### config.mk
export PLATFORM = ihp-sg13g2
export DESIGN_NAME = fenpei_buf
export DESIGN_NICKNAME = d
export VERILOG_FILES = /design/src/rtl/fenpei_buf.sv
export SDC_FILE = /design/constraint.sdc
export NUM_CORES = 1
export LEC_CHECK = 0
export BUFFER_PORTS_ARGS = -buffer_cell sg13g2_buf_2
export CORE_UTILIZATION = 40
export DETAILED_ROUTE_END_ITERATION = 10
export SYNTH_ARGS = -nofsm -noshare
export SYNTH_HDL_FRONTEND = slang
export SYNTH_SLANG_ARGS = --single-unit
### constraint.sdc
create_clock -name clk -period 3 [get_ports clk]
set_clock_uncertainty 0.2 [all_clocks]
set_input_delay 0.15 -clock clk [delete_from_list [all_inputs] [get_ports clk]]
set_output_delay 0.15 -clock clk [all_outputs]
set_load 0.05 [all_outputs]
### src/rtl/fenpei_buf.sv
// Buffered 1-to-2 word distributor: each output port has its own 2-entry FIFO
// and a wrapping count of words delivered on that port.
module fenpei_buf #(
   parameter int unsigned WIDTH = 32,
   parameter int unsigned CNT_W = 16
) (
   input  logic             clk,
   input  logic             rst,
   input  logic [WIDTH-1:0] in_data,
   input  logic             in_valid,
   input  logic             sel,
   output logic             in_ready,
   output logic [WIDTH-1:0] out1_data,
   output logic             out1_valid,
   input  logic             out1_ready,
   output logic [WIDTH-1:0] out2_data,
   output logic             out2_valid,
   input  logic             out2_ready,
   output logic [CNT_W-1:0] cnt1,
   output logic [CNT_W-1:0] cnt2
);

   logic [WIDTH-1:0] mem1 [2];
   logic [WIDTH-1:0] mem2 [2];
   logic             wp1, rp1, wp2, rp2;
   logic [1:0]       occ1, occ2;
   logic             push1, push2, pop1, pop2;

   // Readiness reflects only the selected FIFO's current occupancy; no pass-through when full.
   always_comb begin
      in_ready = sel ? (occ2 < 2'd2) : (occ1 < 2'd2);
      push1    = in_valid & in_ready & ~sel;
      push2    = in_valid & in_ready & sel;
      pop1     = out1_valid & out1_ready;
      pop2     = out2_valid & out2_ready;
   end

   always_comb begin
      out1_valid = (occ1 != 2'd0);
      out2_valid = (occ2 != 2'd0);
      out1_data  = mem1[rp1];
      out2_data  = mem2[rp2];
   end

   always_ff @(posedge clk) begin
      if (rst) begin
         wp1  <= 1'b0;
         rp1  <= 1'b0;
         occ1 <= 2'd0;
         cnt1 <= '0;
         for (int i = 0; i < 2; i++) mem1[i] <= '0;
      end else begin
         if (push1) begin
            mem1[wp1] <= in_data;
            wp1       <= ~wp1;
         end
         if (pop1) begin
            rp1  <= ~rp1;
            cnt1 <= cnt1 + 1'b1;
         end
         if (push1 && !pop1) begin
            occ1 <= occ1 + 2'd1;
         end else if (!push1 && pop1) begin
            occ1 <= occ1 - 2'd1;
         end
      end
   end

   always_ff @(posedge clk) begin
      if (rst) begin
         wp2  <= 1'b0;
         rp2  <= 1'b0;
         occ2 <= 2'd0;
         cnt2 <= '0;
         for (int i = 0; i < 2; i++) mem2[i] <= '0;
      end else begin
         if (push2) begin
            mem2[wp2] <= in_data;
            wp2       <= ~wp2;
         end
         if (pop2) begin
            rp2  <= ~rp2;
            cnt2 <= cnt2 + 1'b1;
         end
         if (push2 && !pop2) begin
            occ2 <= occ2 + 2'd1;
         end else if (!push2 && pop2) begin
            occ2 <= occ2 - 2'd1;
         end
      end
   end

endmodule

After elaboration in Yosys (flattened, before gate mapping)
Memories as Yosys holds them, arrays and structs flattened. A register that Yosys moved wholly into a read port is not among the register bits. Cells that the tools add are included.

RAM bits: 128. Memories: 2. Word-level logic and storage cells: 65. Output and inout bits: 99. Input port bits: 38. Bits in registers: 40.

Add/sub/neg operators: 6. Magnitude comparators: 2. Multiplexer cells: 23. Reduce and logical (&&, ||, !) cells: 14. Bitwise logic cells: 10.

Memory list: mem1 (depth 2, width 32, rd ports 1, clocked after Yosys merged registers in 1, write ports 2, RTL line 23) `logic [WIDTH-1:0] mem1 [2];`; mem2 (depth 2, width 32, rd ports 1, clocked after Yosys merged registers in 1, write ports 2, RTL line 24) `logic [WIDTH-1:0] mem2 [2];`.

Operator list (count): 2-to-1 mux 32 bit (2); OR reduction 32 bit (2); adder 16 x 1 -> 16 bit (second input constant) (2); 2-to-1 mux 1 bit (17); 2-to-1 mux 2 bit (4); nonzero test 2 bit (4); bitwise AND 1 bit (5); NOT 1 bit (5); adder 2 x 1 -> 2 bit (second input constant) (2); logical AND 1 bit (4); logical NOT 1 bit (4); less-than comparator 2 bit (second input constant) (2); subtractor 2 x 1 -> 2 bit (second input constant) (2).

Depth between registers and ports, before layout
Gate-level depths: netlist of run 1.

Depth in word-level cells: 9. Mapped depth: 7. Depth with buffers taken out: 4.

Worst setup path before layout of run 1
Ideal clock, no wire load.

Path kind: flip-flop to flip-flop. Start: register cnt1[1]. End: register cnt1[15]. Path buffers: 1. Period minus slack after synthesis: 1.525 ns. Stages on the path, launching flop included: 6. Setup slack: 1.475 ns. Setup time: 0.118 ns. Data arrival time: 1.207 ns. Path through: dfrbpq_1 > nand3_1 > buf_8 > nor4_2 > nand4_1 > mux2_1.

Word-level cells in the longest chain between the ends: 1.

Ends and longest elaborated chain: start: declaration (RTL line 19) `output logic [CNT_W-1:0] cnt1,`; start signal: assignment (RTL line 59) `cnt1 <= cnt1 + 1'b1;`; adder 16 x 1 -> 16 bit (RTL line 59).

No other way between the ends. A chain may end at the register's enable or synchronous reset.

==> results of run 1 <==
power groups by stage:
stage	logic, mW	registers, mW	clock network [mW]
3_5_place_dp	0.330	3.20	0
4_1_cts	0.363	3.18	2.38
3_3_place_gp	0.326	3.20	0
5_1_grt	0.399	3.18	2.49
2_1_floorplan	0.215	3.20	0
6_report	0.361	3.18	2.35
worst min-delay path, delay by kind of cell (launching register included):
family           cells  cell delay, ps
AND/OR/NAND/NOR      1              40
AO/OA/AOI/OAI        1              50
flip-flops           1             170
cells by family (layout without fill, tap and decap cells):
kind of cell	after synthesis	after routing	synth area share, %
XOR/XNOR	19	19	1.89
AO/OA/AOI/OAI	226	226	14.1
buffers and inverters	148	394	6.84
multiplexers	6	6	0.746
AND/OR/NAND/NOR	358	358	19.3
other	1	170	0.0497
flip-flops	170	170	57.0
path summary, 6_finish.rpt:
path,startpoint,endpoint,cells past startpoint,slack (ps)
worst max-delay path,rst,mem1[1][30]$_SDFFCE_PN0P_,8,1050
worst max register to register,occ2[1]$_SDFFE_PP0P_,mem2[1][16]$_SDFFCE_PN0P_,8,1100
worst min register to register,mem1[1][17]$_SDFFCE_PN0P_,mem1[1][17]$_SDFFCE_PN0P_,2,90
worst min-delay path,mem1[1][17]$_SDFFCE_PN0P_,mem1[1][17]$_SDFFCE_PN0P_,2,90
what timing repair did:
item,4_1_cts,5_1_grt
setup buffers,0,0
endpoints found under the hold margin,145,0
hold buffers,39,0
endpoints found under the setup margin,0,0
per-layer routing:
metal,track usage [%],vias up,routed length (µm)
Metal1,-,3772,-
Metal2,18.9,2951,15700
Metal3,12.3,66,12800
Metal4,0.120,0,391
Metal5,0,-,0
metrics by stage:
step	area (µm²)	setup WS (ps)	utilization (%)
floorplan	15800	1480	-
global placement	17100	1060	47.4
detailed placement	17100	994	47.4
CTS	19300	1010	53.5
global route	19300	893	53.5
finish	19300	1050	53.5
flip-flops by register name, indices dropped and copies added, names as in the netlist, named ones only:
signal and count:
rp2 1, mem2 64, wp1 1, mem1 64
rp1 1, occ1 2, cnt2 16, wp2 1
cnt1 16, occ2 2
cell usage after synthesis (all sizes together) (2+ instances only):
master	number
nand2	263
o21ai	207
dfrbpq	170
inv	83
buf	65
nor2	37
xnor2	17
a21oi	15
nor3	9
or3	9
nor2b	8
nand3	7
mux2	6
nor4	5
nand2b	4
nand3b	4
nand4	4
or2	4
a21o	2
and4	2
xor2	2
layout make-up:
class | count | area share (%)
multi-input cells | 609 | 27.3
inverters | 83 | 2.34
tie cells | 170 | 6.40
repair buffers | 252 | 12.6
flip-flops and latches | 170 | 43.2
clock buffers | 49 | 7.81
clock inverters | 10 | 0.282
==> impl_metrics.xml, run 1 <==
<?xml version="1.0" encoding="UTF-8"?>
<metrics>
  <group name="timing">
    <metric name="final_hold_viol_count" unit="">0</metric>
    <metric name="pins_over_their_fanout_limit" unit="">1</metric>
    <metric name="timing.final.crit_period" unit="ps">1950</metric>
    <metric name="period_utilization" unit="%">65.0</metric>
    <metric name="setup_viol" unit="">0</metric>
    <metric name="finalHoldWorstSlack" unit="ps">91.7</metric>
    <metric name="worstMarginPinSlew" unit="ps">685</metric>
    <metric name="finalSetupTns" unit="ps">0</metric>
    <metric name="grt_setup_unrepaired" unit="">no</metric>
    <metric name="fmax" unit="GHz">0.513</metric>
    <metric name="max_slew_violation_count" unit="">0</metric>
    <metric name="relSlewSlack" unit="%">72.7</metric>
  </group>
  <group name="detailed_routing">
    <metric name="drc" unit="">0</metric>
    <metric name="drt-pass1-iter-count" unit="">4</metric>
    <metric name="ant_nets" unit="">0</metric>
    <metric name="first_iter_violations" unit="">289</metric>
    <metric name="route.detailed.vias_per_inst" unit="">5.06</metric>
    <metric name="routed_wl" unit="µm">28900</metric>
    <metric name="wl_per_instance" unit="µm">21.5</metric>
    <metric name="dr_total_vias" unit="">6789</metric>
  </group>
  <group name="yosys">
    <metric name="synth.top_cells.by_area" unit="">sg13g2_dfrbpq_1 (57%), sg13g2_nand2_1 (13%), sg13g2_o21ai_1 (13%), sg13g2_inv_1 (3.1%), sg13g2_buf_1 (2.7%)</metric>
    <metric name="post-synth-top-area-fraction" unit="%">57.0</metric>
    <metric name="seq_total_area_yosys" unit="%">57.0</metric>
    <metric name="synthesis.yosys.warnings" unit="">1</metric>
    <metric name="ys.flop_type" unit="">sg13g2_dfrbpq_1</metric>
    <metric name="synthDistinctLibCells" unit="">33</metric>
    <metric name="synthDominantAreaCellType" unit="">sg13g2_dfrbpq_1</metric>
    <metric name="postSynthCellCount" unit="">928</metric>
    <metric name="netlist_area" unit="µm²">14600</metric>
    <metric name="synth-seq-cells" unit="">170</metric>
    <metric name="synthesis.area_per_instance" unit="µm²">15.7</metric>
  </group>
  <group name="placement">
    <metric name="gpl.final_weighted_congestion" unit="">0.528</metric>
    <metric name="dpl.cell_count" unit="">1245</metric>
    <metric name="port_buffers" unit="">136</metric>
    <metric name="dp.final_hpwl" unit="µm">21900</metric>
  </group>
  <group name="floorplan">
    <metric name="dieWidth" unit="µm">226</metric>
    <metric name="nWellTaps" unit="">0</metric>
    <metric name="start_util" unit="%">40.5</metric>
    <metric name="die_h" unit="µm">226</metric>
    <metric name="floorplan.die_area" unit="µm²">51100</metric>
    <metric name="io_pins" unit="">137</metric>
    <metric name="core" unit="µm²">36000</metric>
    <metric name="core.rowCount" unit="">50</metric>
  </group>
  <group name="layout">
    <metric name="finalNonFillerCells" unit="">1343</metric>
    <metric name="area.sequential" unit="µm²">8330</metric>
    <metric name="layout.cells.most_common_list" unit="">sg13g2_nand2_1 (263), sg13g2_o21ai_1 (207), sg13g2_dfrbpq_1 (170), sg13g2_tiehi (170), sg13g2_buf_2 (137)</metric>
    <metric name="proportion_of_layout_cells_with_a_drive_suffix_above_1" unit="%">14.2</metric>
    <metric name="filler_cells_inserted" unit="">2037</metric>
    <metric name="multi_input_area" unit="µm²">5270</metric>
    <metric name="finalNetCount" unit="">1373</metric>
    <metric name="diodes" unit="">0</metric>
    <metric name="synthToLayoutAreaGrowth" unit="%">32.0</metric>
    <metric name="layout.cells.most_common" unit="">sg13g2_nand2_1</metric>
  </group>
  <group name="setup_path">
    <metric name="crit_type" unit="">input pin to flip-flop</metric>
    <metric name="arr_time_crit_path" unit="ps">1990</metric>
    <metric name="critical-path-top-cell-by-count" unit="">sg13g2_buf_1</metric>
    <metric name="crit_slowest_cell" unit="">sg13g2_nor4_1</metric>
    <metric name="critPathMaxStageDelay" unit="ps">580</metric>
    <metric name="critical_path.startpoint_type" unit="">input pin</metric>
    <metric name="cp.required" unit="ps">3040</metric>
    <metric name="cp.buffers_inverters" unit="">5</metric>
    <metric name="worst-path-max-fanout" unit="">8</metric>
    <metric name="critPathCaptureType" unit="">flip-flop</metric>
    <metric name="cp_cell_sequence" unit="">dlygate4sd3_1 &gt; buf_2 &gt; buf_1 &gt; nor4_1 &gt; buf_1 &gt; buf_1 &gt; nand2_1 &gt; o21ai_1</metric>
    <metric name="crit_family" unit="">buffers and inverters</metric>
  </group>
  <group name="cts">
    <metric name="cts-resized-gates" unit="">0</metric>
    <metric name="clockBufferDepth" unit="">3</metric>
    <metric name="clkSlewWorstSetupHoldPaths" unit="ps">30</metric>
    <metric name="insertion_delay" unit="ps">370</metric>
    <metric name="cts-buffers-inserted" unit="">49</metric>
    <metric name="cts-htree-levels" unit="">5</metric>
    <metric name="clk_root_buffer_cell" unit="">sg13g2_buf_8</metric>
    <metric name="cts.sink_count" unit="">170</metric>
    <metric name="cts_tree" unit="">built</metric>
  </group>
  <group name="global_route">
    <metric name="grt_use_total" unit="%">7.67</metric>
    <metric name="initial_antenna_violation_count" unit="">0</metric>
    <metric name="grt_max_degree" unit="">17</metric>
    <metric name="grt_overflow_total" unit="">0</metric>
    <metric name="number_of_global_route_vias_before_repair" unit="">7245</metric>
    <metric name="grt_pass1_wl" unit="µm">46200</metric>
  </group>
  <group name="power_and_ir_drop">
    <metric name="clkPwrFrac" unit="%">39.9</metric>
    <metric name="p_int" unit="mW">4.86</metric>
    <metric name="vdd.ir_drop.worst" unit="mV">4.86</metric>
    <metric name="power.static_leakage" unit="nW">1150</metric>
    <metric name="power.share.switching" unit="%">17.3</metric>
    <metric name="p_total" unit="mW">5.88</metric>
    <metric name="switch_pwr" unit="mW">1.02</metric>
    <metric name="combinationalPowerShare" unit="%">6.1</metric>
    <metric name="power_density" unit="nW/µm²">305</metric>
    <metric name="power_frac_seq" unit="%">54.0</metric>
  </group>
  <group name="outcome">
    <metric name="violations" unit="">fanout limit</metric>
    <metric name="outcome" unit="">finished with violations</metric>
  </group>
  <group name="hold_path">
    <metric name="hold_path_class" unit="">flip-flop to flip-flop</metric>
  </group>
  <group name="flow_run">
    <metric name="max_cap_viol_count" unit="">0</metric>
  </group>
</metrics>
Note: power is estimated with default switching activity, not from simulation.
==> inputs of run 2 (changes only) <==
==> constraint.sdc (replaced) <==
create_clock -name clk -period 1.61 [get_ports clk]
set_clock_uncertainty 0.2 [all_clocks]
set_input_delay 0.0805 -clock clk [delete_from_list [all_inputs] [get_ports clk]]
set_output_delay 0.0805 -clock clk [all_outputs]
set_load 0.05 [all_outputs]
==> run 2 against run 1 <==
Effect of this change:
- the flow still finishes with violations (fanout limit)
- global-route usage up 0.055 points
- critical path depth unchanged
- register-to-register slack worse by 940 ps
- critical path type unchanged
- non-clock buffer count up 16
- first-iteration DRC count up 5.9%
- clock power up 86%
- flip-flop and latch count unchanged
- hold slack worse by 20 ps
==> impl_metrics.xml, run 2 (synthesized netlist as in run 1, its figures left out) <==
<?xml version="1.0" encoding="UTF-8"?>
<metrics>
  <group name="timing">
    <metric name="setup_viol" unit="">0</metric>
    <metric name="relSlewSlack" unit="%">86.7</metric>
    <metric name="postLayoutSetupSlackWorst" unit="ps">108</metric>
    <metric name="worstMarginPinSlew" unit="ps">333</metric>
    <metric name="max_slew_violation_count" unit="">0</metric>
    <metric name="final_hold_viol_count" unit="">0</metric>
    <metric name="grt_setup_unrepaired" unit="">no</metric>
    <metric name="finalHoldWorstSlack" unit="ps">71.3</metric>
    <metric name="finalSetupTns" unit="ps">0</metric>
    <metric name="period_utilization" unit="%">93.3</metric>
    <metric name="timing.final.crit_period" unit="ps">1500</metric>
    <metric name="pins_over_their_fanout_limit" unit="">1</metric>
    <metric name="fmax" unit="GHz">0.666</metric>
  </group>
  <group name="power_and_ir_drop">
    <metric name="vdd.ir_drop.worst" unit="mV">15.5</metric>
    <metric name="power.static_leakage" unit="nW">1140</metric>
    <metric name="p_int" unit="mW">9.09</metric>
    <metric name="p_total" unit="mW">11.0</metric>
    <metric name="switch_pwr" unit="mW">1.90</metric>
    <metric name="power.share.switching" unit="%">17.3</metric>
    <metric name="clkPwrFrac" unit="%">39.7</metric>
    <metric name="combinationalPowerShare" unit="%">6.5</metric>
    <metric name="power_density" unit="nW/µm²">561</metric>
    <metric name="power_frac_seq" unit="%">53.9</metric>
  </group>
  <group name="cts">
    <metric name="clkSlewWorstSetupHoldPaths" unit="ps">30</metric>
    <metric name="cts-buffers-inserted" unit="">49</metric>
    <metric name="clk_root_buffer_cell" unit="">sg13g2_buf_8</metric>
    <metric name="clockBufferDepth" unit="">3</metric>
    <metric name="cts_tree" unit="">built</metric>
    <metric name="cts.sink_count" unit="">170</metric>
    <metric name="insertion_delay" unit="ps">370</metric>
    <metric name="cts-htree-levels" unit="">5</metric>
  </group>
  <group name="layout">
    <metric name="fin_util" unit="%">54.4</metric>
    <metric name="filler_cells_inserted" unit="">2043</metric>
    <metric name="layout.cells.most_common_list" unit="">sg13g2_nand2_1 (263), sg13g2_o21ai_1 (207), sg13g2_tiehi (170), sg13g2_dfrbpq_1 (168), sg13g2_buf_2 (151)</metric>
    <metric name="proportion_of_layout_cells_with_a_drive_suffix_above_1" unit="%">16.3</metric>
    <metric name="finalNonFillerCells" unit="">1359</metric>
    <metric name="synthToLayoutAreaGrowth" unit="%">34.3</metric>
    <metric name="finish.instance_area" unit="µm²">19600</metric>
    <metric name="finalNetCount" unit="">1389</metric>
    <metric name="layout.cells.most_common" unit="">sg13g2_nand2_1</metric>
    <metric name="layout_top_registers" unit="">mem1 x64, mem2 x64</metric>
    <metric name="diodes" unit="">0</metric>
    <metric name="area.sequential" unit="µm²">8330</metric>
    <metric name="multi_input_area" unit="µm²">5270</metric>
  </group>
  <group name="floorplan">
    <metric name="io_pins" unit="">137</metric>
    <metric name="start_util" unit="%">40.5</metric>
    <metric name="floorplan.die_area" unit="µm²">51100</metric>
    <metric name="dieWidth" unit="µm">226</metric>
    <metric name="core" unit="µm²">36000</metric>
    <metric name="die_h" unit="µm">226</metric>
    <metric name="core.rowCount" unit="">50</metric>
    <metric name="nWellTaps" unit="">0</metric>
  </group>
  <group name="global_route">
    <metric name="grt_overflow_total" unit="">0</metric>
    <metric name="use_metal3" unit="%">13.0</metric>
    <metric name="initial_antenna_violation_count" unit="">0</metric>
    <metric name="grt_max_degree" unit="">17</metric>
    <metric name="grt_use_total" unit="%">7.72</metric>
    <metric name="top_usage_layer" unit="">Metal2</metric>
    <metric name="grt_pass1_wl" unit="µm">46200</metric>
    <metric name="number_of_global_route_vias_before_repair" unit="">7212</metric>
    <metric name="grtUsagemetal2" unit="%">18.4</metric>
    <metric name="gr-usage-metal4" unit="%">0</metric>
  </group>
  <group name="placement">
    <metric name="port_buffers" unit="">136</metric>
    <metric name="dpl.cell_count" unit="">1261</metric>
    <metric name="detailedPlace.worstSlack" unit="ps">89.3</metric>
    <metric name="post_dp_cell_area" unit="µm²">17400</metric>
    <metric name="gpl.final_weighted_congestion" unit="">0.531</metric>
    <metric name="dp.final_hpwl" unit="µm">22400</metric>
  </group>
  <group name="setup_path">
    <metric name="critPathMaxStageDelay" unit="ps">380</metric>
    <metric name="crit_start" unit="">sel</metric>
    <metric name="worst_r2r_path_depth" unit="">4</metric>
    <metric name="crit_slowest_cell" unit="">sg13g2_dlygate4sd3_1</metric>
    <metric name="arr_time_crit_path" unit="ps">1550</metric>
    <metric name="r2r_slack" unit="ps">160</metric>
    <metric name="critical_path.startpoint_type" unit="">input pin</metric>
    <metric name="cp_cell_sequence" unit="">dlygate4sd3_1 &gt; buf_2 &gt; nand2b_1 &gt; nor4_1 &gt; buf_8 &gt; nand2_1 &gt; dlygate4sd3_1 &gt; o21ai_1</metric>
    <metric name="critical_path.reg2reg.startpoint" unit="">cnt2[1]$_SDFFE_PP0P_</metric>
    <metric name="critical-path-top-cell-by-count" unit="">sg13g2_dlygate4sd3_1</metric>
    <metric name="cp.required" unit="ps">1650</metric>
    <metric name="critPathCaptureType" unit="">flip-flop</metric>
    <metric name="crit_type" unit="">input pin to flip-flop</metric>
    <metric name="regToRegEndpoint" unit="">cnt2[15]$_SDFFE_PP0P_</metric>
    <metric name="worst-path-max-fanout" unit="">7</metric>
  </group>
  <group name="detailed_routing">
    <metric name="dr_total_vias" unit="">6903</metric>
    <metric name="drc" unit="">0</metric>
    <metric name="route.detailed.vias_per_inst" unit="">5.08</metric>
    <metric name="routed_wl" unit="µm">29500</metric>
    <metric name="wl_per_instance" unit="µm">21.7</metric>
    <metric name="first_iter_violations" unit="">306</metric>
    <metric name="ant_nets" unit="">0</metric>
    <metric name="drt-pass1-iter-count" unit="">6</metric>
  </group>
  <group name="outcome">
    <metric name="outcome" unit="">finished with violations</metric>
    <metric name="violations" unit="">fanout limit</metric>
  </group>
  <group name="hold_path">
    <metric name="hold_start" unit="">in_data[6]</metric>
    <metric name="whs_path_depth" unit="">4</metric>
    <metric name="hold_path_class" unit="">input pin to flip-flop</metric>
    <metric name="holdPathEnd" unit="">mem2[1][6]$_SDFFCE_PN0P_</metric>
  </group>
  <group name="flow_run">
    <metric name="max_cap_viol_count" unit="">0</metric>
  </group>
</metrics>
run 2: changes by cell type in the layout (fill, tap and decap cells not counted), sizes merged:
| cell | change |
|---|---|
| dlygate4sd3 | -1 |
| buf | +17 |
run 2: critical path, delay by kind of cell:
family                 cells  cell delay, ps
and+or+nand+nor            3             420
buffers and inverters      4            1000
AOI/OAI and AO/OA          1              40
run 2: how the worst max path moves through the flow:
| stage | endpoint | slack [ps] | cells past startpoint |
|---|---|---|---|
| after floorplan | cnt1[15]$_SDFFE_PP0P_ | 90 | 5 |
| after global placement | mem2[0][16]$_SDFFCE_PN0P_ | 180 | 5 |
| after detailed placement | mem2[0][25]$_SDFFCE_PN0P_ | 90 | 5 |
| after CTS | out1_data[7] | 60 | 6 |
| after global routing | out2_data[26] | 2 | 5 |
| final | mem1[1][2]$_SDFFCE_PN0P_ | 110 | 8 |
run 2: what timing repair did:
action / in CTS / in global routing
setup buffers: 0 / 1
gates resized for setup: 2 / 5
endpoints found under the hold margin: 153 / 0
pin swaps: 0 / 1
setup endpoints to repair: 6 / 27
hold buffers: 38 / 0
run 2: layer usage:
layer	vias to the layer above	wire [µm]
Metal1	3811	-
Metal2	3030	15600
Metal4	0	403
Metal3	62	13500
Metal5	-	0
run 2: cell type report:
type,instances,area share (%)
timing repair buffer,268,14.1
clock buffer,49,7.67
inverter,83,2.30
sequential,170,42.5
tie,170,6.29
clock inverter,10,0.278
multi-input combinational,609,26.9
run 2: power by group through the flow:
| stage | Sequential, mW | Combinational, mW | Clock, mW |
|---|---|---|---|
| after CTS | 5.92 | 0.707 | 4.42 |
| after global routing | 5.93 | 0.781 | 4.61 |
| after global placement | 5.97 | 0.644 | 0 |
| after floorplan | 5.96 | 0.400 | 0 |
| final | 5.92 | 0.711 | 4.36 |
| after detailed placement | 5.97 | 0.648 | 0 |
==> inputs of run 3 (changes only) <==
--- a/config.mk
+++ b/config.mk
@@ -8,6 +8,7 @@
 export BUFFER_PORTS_ARGS = -buffer_cell sg13g2_buf_2
 export CORE_UTILIZATION = 40
 export DETAILED_ROUTE_END_ITERATION = 10
+export RECOVER_POWER = 50
 export SYNTH_ARGS = -nofsm -noshare
 export SYNTH_HDL_FRONTEND = slang
 export SYNTH_SLANG_ARGS = --single-unit
==> run 3 against run 2 <==
Effect of this change:
- total power shrank 0.14%
- global-route usage is the same
- setup slack got worse by 5.3 ps
- critical endpoint unchanged
- highest routed layer unchanged
- non-clock buffer count stayed put
- the run still ends with fanout limit unresolved
- clock-buffer cell count unchanged
- largest power group unchanged
- routed wire length barely moved
- critical path type unchanged
- critical path depth unchanged
- final cell count unchanged
==> impl_metrics.xml, run 3 (synthesized netlist as in run 1, its figures left out) <==
<?xml version="1.0" encoding="UTF-8"?>
<metrics>
  <group name="floorplan">
    <metric name="dieWidth" unit="µm">226</metric>
    <metric name="floorplan.die_area" unit="µm²">51100</metric>
    <metric name="io_pins" unit="">137</metric>
    <metric name="die_h" unit="µm">226</metric>
    <metric name="core.rowCount" unit="">50</metric>
    <metric name="core" unit="µm²">36000</metric>
    <metric name="nWellTaps" unit="">0</metric>
    <metric name="start_util" unit="%">40.5</metric>
  </group>
  <group name="layout">
    <metric name="multi_input_area" unit="µm²">5260</metric>
    <metric name="diodes" unit="">0</metric>
    <metric name="synthToLayoutAreaGrowth" unit="%">33.2</metric>
    <metric name="fin_util" unit="%">54.0</metric>
    <metric name="area.sequential" unit="µm²">8330</metric>
    <metric name="filler_cells_inserted" unit="">2073</metric>
    <metric name="finalNetCount" unit="">1389</metric>
    <metric name="layout.cells.most_common_list" unit="">sg13g2_nand2_1 (263), sg13g2_o21ai_1 (207), sg13g2_tiehi (170), sg13g2_dfrbpq_1 (168), sg13g2_buf_1 (119)</metric>
    <metric name="layout_top_registers" unit="">mem1 x64, mem2 x64</metric>
    <metric name="proportion_of_layout_cells_with_a_drive_suffix_above_1" unit="%">12.2</metric>
    <metric name="layout.cells.most_common" unit="">sg13g2_nand2_1</metric>
  </group>
  <group name="setup_path">
    <metric name="critPathCaptureType" unit="">flip-flop</metric>
    <metric name="worst_r2r_path_depth" unit="">5</metric>
    <metric name="r2r_slack" unit="ps">170</metric>
    <metric name="arr_time_crit_path" unit="ps">1550</metric>
    <metric name="critical_path.startpoint_type" unit="">input pin</metric>
    <metric name="crit_type" unit="">input pin to flip-flop</metric>
    <metric name="critical_path.reg2reg.startpoint" unit="">cnt2[1]$_SDFFE_PP0P_</metric>
    <metric name="cp.required" unit="ps">1660</metric>
    <metric name="worst-path-max-fanout" unit="">7</metric>
    <metric name="regToRegEndpoint" unit="">cnt2[10]$_SDFFE_PP0P_</metric>
  </group>
  <group name="timing">
    <metric name="max_slew_violation_count" unit="">0</metric>
    <metric name="finalSetupTns" unit="ps">0</metric>
    <metric name="finalHoldWorstSlack" unit="ps">70.8</metric>
    <metric name="worstMarginPinSlew" unit="ps">327</metric>
    <metric name="fmax" unit="GHz">0.663</metric>
    <metric name="pins_over_their_fanout_limit" unit="">1</metric>
    <metric name="relSlewSlack" unit="%">87.0</metric>
    <metric name="timing.final.crit_period" unit="ps">1510</metric>
    <metric name="setup_viol" unit="">0</metric>
    <metric name="grt_setup_unrepaired" unit="">no</metric>
    <metric name="final_hold_viol_count" unit="">0</metric>
    <metric name="period_utilization" unit="%">93.6</metric>
  </group>
  <group name="detailed_routing">
    <metric name="route.detailed.vias_per_inst" unit="">5.08</metric>
    <metric name="wl_metal2" unit="µm">15300</metric>
    <metric name="routed_wl" unit="µm">29500</metric>
    <metric name="dr_total_vias" unit="">6905</metric>
    <metric name="ant_nets" unit="">0</metric>
    <metric name="wl_per_instance" unit="µm">21.7</metric>
    <metric name="routed-wl-metal3" unit="µm">13600</metric>
    <metric name="first_iter_violations" unit="">320</metric>
    <metric name="drt-pass1-iter-count" unit="">4</metric>
    <metric name="drc" unit="">0</metric>
    <metric name="wl_metal4" unit="µm">590</metric>
  </group>
  <group name="global_route">
    <metric name="initial_antenna_violation_count" unit="">0</metric>
    <metric name="grtUsagemetal2" unit="%">18.4</metric>
    <metric name="gr-usage-metal4" unit="%">0</metric>
    <metric name="use_metal3" unit="%">13.0</metric>
    <metric name="grt_overflow_total" unit="">0</metric>
    <metric name="number_of_global_route_vias_before_repair" unit="">7212</metric>
    <metric name="top_usage_layer" unit="">Metal2</metric>
    <metric name="grt_use_total" unit="%">7.72</metric>
    <metric name="grt_pass1_wl" unit="µm">46200</metric>
    <metric name="grt_max_degree" unit="">17</metric>
  </group>
  <group name="cts">
    <metric name="cts-htree-levels" unit="">5</metric>
    <metric name="insertion_delay" unit="ps">370</metric>
    <metric name="clkSlewWorstSetupHoldPaths" unit="ps">30</metric>
    <metric name="clk_root_buffer_cell" unit="">sg13g2_buf_8</metric>
    <metric name="cts-buffers-inserted" unit="">49</metric>
    <metric name="clockBufferDepth" unit="">3</metric>
    <metric name="cts.sink_count" unit="">170</metric>
    <metric name="cts_tree" unit="">built</metric>
  </group>
  <group name="hold_path">
    <metric name="hold_path_class" unit="">input pin to flip-flop</metric>
    <metric name="holdPathEnd" unit="">mem2[1][6]$_SDFFCE_PN0P_</metric>
    <metric name="hold_start" unit="">in_data[6]</metric>
    <metric name="whs_path_depth" unit="">4</metric>
  </group>
  <group name="power_and_ir_drop">
    <metric name="vdd.ir_drop.worst" unit="mV">15.5</metric>
    <metric name="power.static_leakage" unit="nW">1140</metric>
    <metric name="power_density" unit="nW/µm²">564</metric>
  </group>
  <group name="outcome">
    <metric name="outcome" unit="">finished with violations</metric>
    <metric name="violations" unit="">fanout limit</metric>
  </group>
  <group name="flow_run">
    <metric name="max_cap_viol_count" unit="">0</metric>
  </group>
  <group name="placement">
    <metric name="port_buffers" unit="">136</metric>
    <metric name="dp.final_hpwl" unit="µm">22400</metric>
    <metric name="gpl.final_weighted_congestion" unit="">0.531</metric>
  </group>
</metrics>
-- run 3: critical path: stages --
cell and delay [ps]:
sg13g2_dlygate4sd3_1 370, sg13g2_buf_1 110, sg13g2_nand2b_1 170, sg13g2_nor4_1 210, sg13g2_buf_8 150, sg13g2_nand2_1 50, sg13g2_dlygate4sd3_1 380, sg13g2_o21ai_1 40
-- run 3: report_power, final --
| part | switching (mW) | internal (mW) |
|---|---|---|
| clock | 1.39 | 2.97 |
| sequential | 0.0327 | 5.89 |
| combinational | 0.472 | 0.226 |
| total | 1.90 | 9.08 |
-- run 3: how the worst max path moves through the flow --
stage                              start                   endpoint  slack, ps
floorplan           cnt1[1]$_SDFFE_PP0P_      cnt1[15]$_SDFFE_PP0P_         90
global placement    occ2[1]$_SDFFE_PP0P_  mem2[0][16]$_SDFFCE_PN0P_        180
detailed placement  occ2[1]$_SDFFE_PP0P_  mem2[0][25]$_SDFFCE_PN0P_         90
CTS                            flip-flop               out1_data[7]         60
global route                   flip-flop              out2_data[26]          2
finish                               sel   mem1[1][2]$_SDFFCE_PN0P_        100
-- run 3: final cells by class --
| type | instances | area share, % |
|---|---|---|
| clock buffer | 49 | 7.73 |
| multi-input combinational | 609 | 27.0 |
| inverter | 83 | 2.32 |
| tie | 170 | 6.34 |
| clock inverter | 10 | 0.280 |
| sequential | 170 | 42.8 |
| timing repair buffer | 268 | 13.4 |
-- run 3: layer usage --
layer	share of wire [%]	up-vias
Metal1	-	3813
Metal2	52	3020
Metal3	46	72
Metal4	2.0	0
Metal5	0	-
-- run 3: timing repair --
item                                    4_1_cts  5_1_grt
setup buffers                                 0        1
resized for setup                             2        5
hold buffers                                 38        0
pin swaps                                     0        1
endpoints found under the setup margin        6       27
hold endpoints to repair                    153        0
-- run 3: through the flow --
| stage | instance area (µm²) | std cells | setup slack, ps | power (mW) |
|---|---|---|---|---|
| final | 19400 | 1359 | 102 | 11.0 |
| after global placement | 17400 | 1261 | 179 | 6.61 |
| after floorplan | 15800 | 1097 | 85.2 | 6.36 |
| after CTS | 19600 | 1358 | 62.4 | 11.1 |
| after global routing | 19400 | 1359 | 2.32 | 11.3 |
| after detailed placement | 17400 | 1261 | 89.3 | 6.62 |
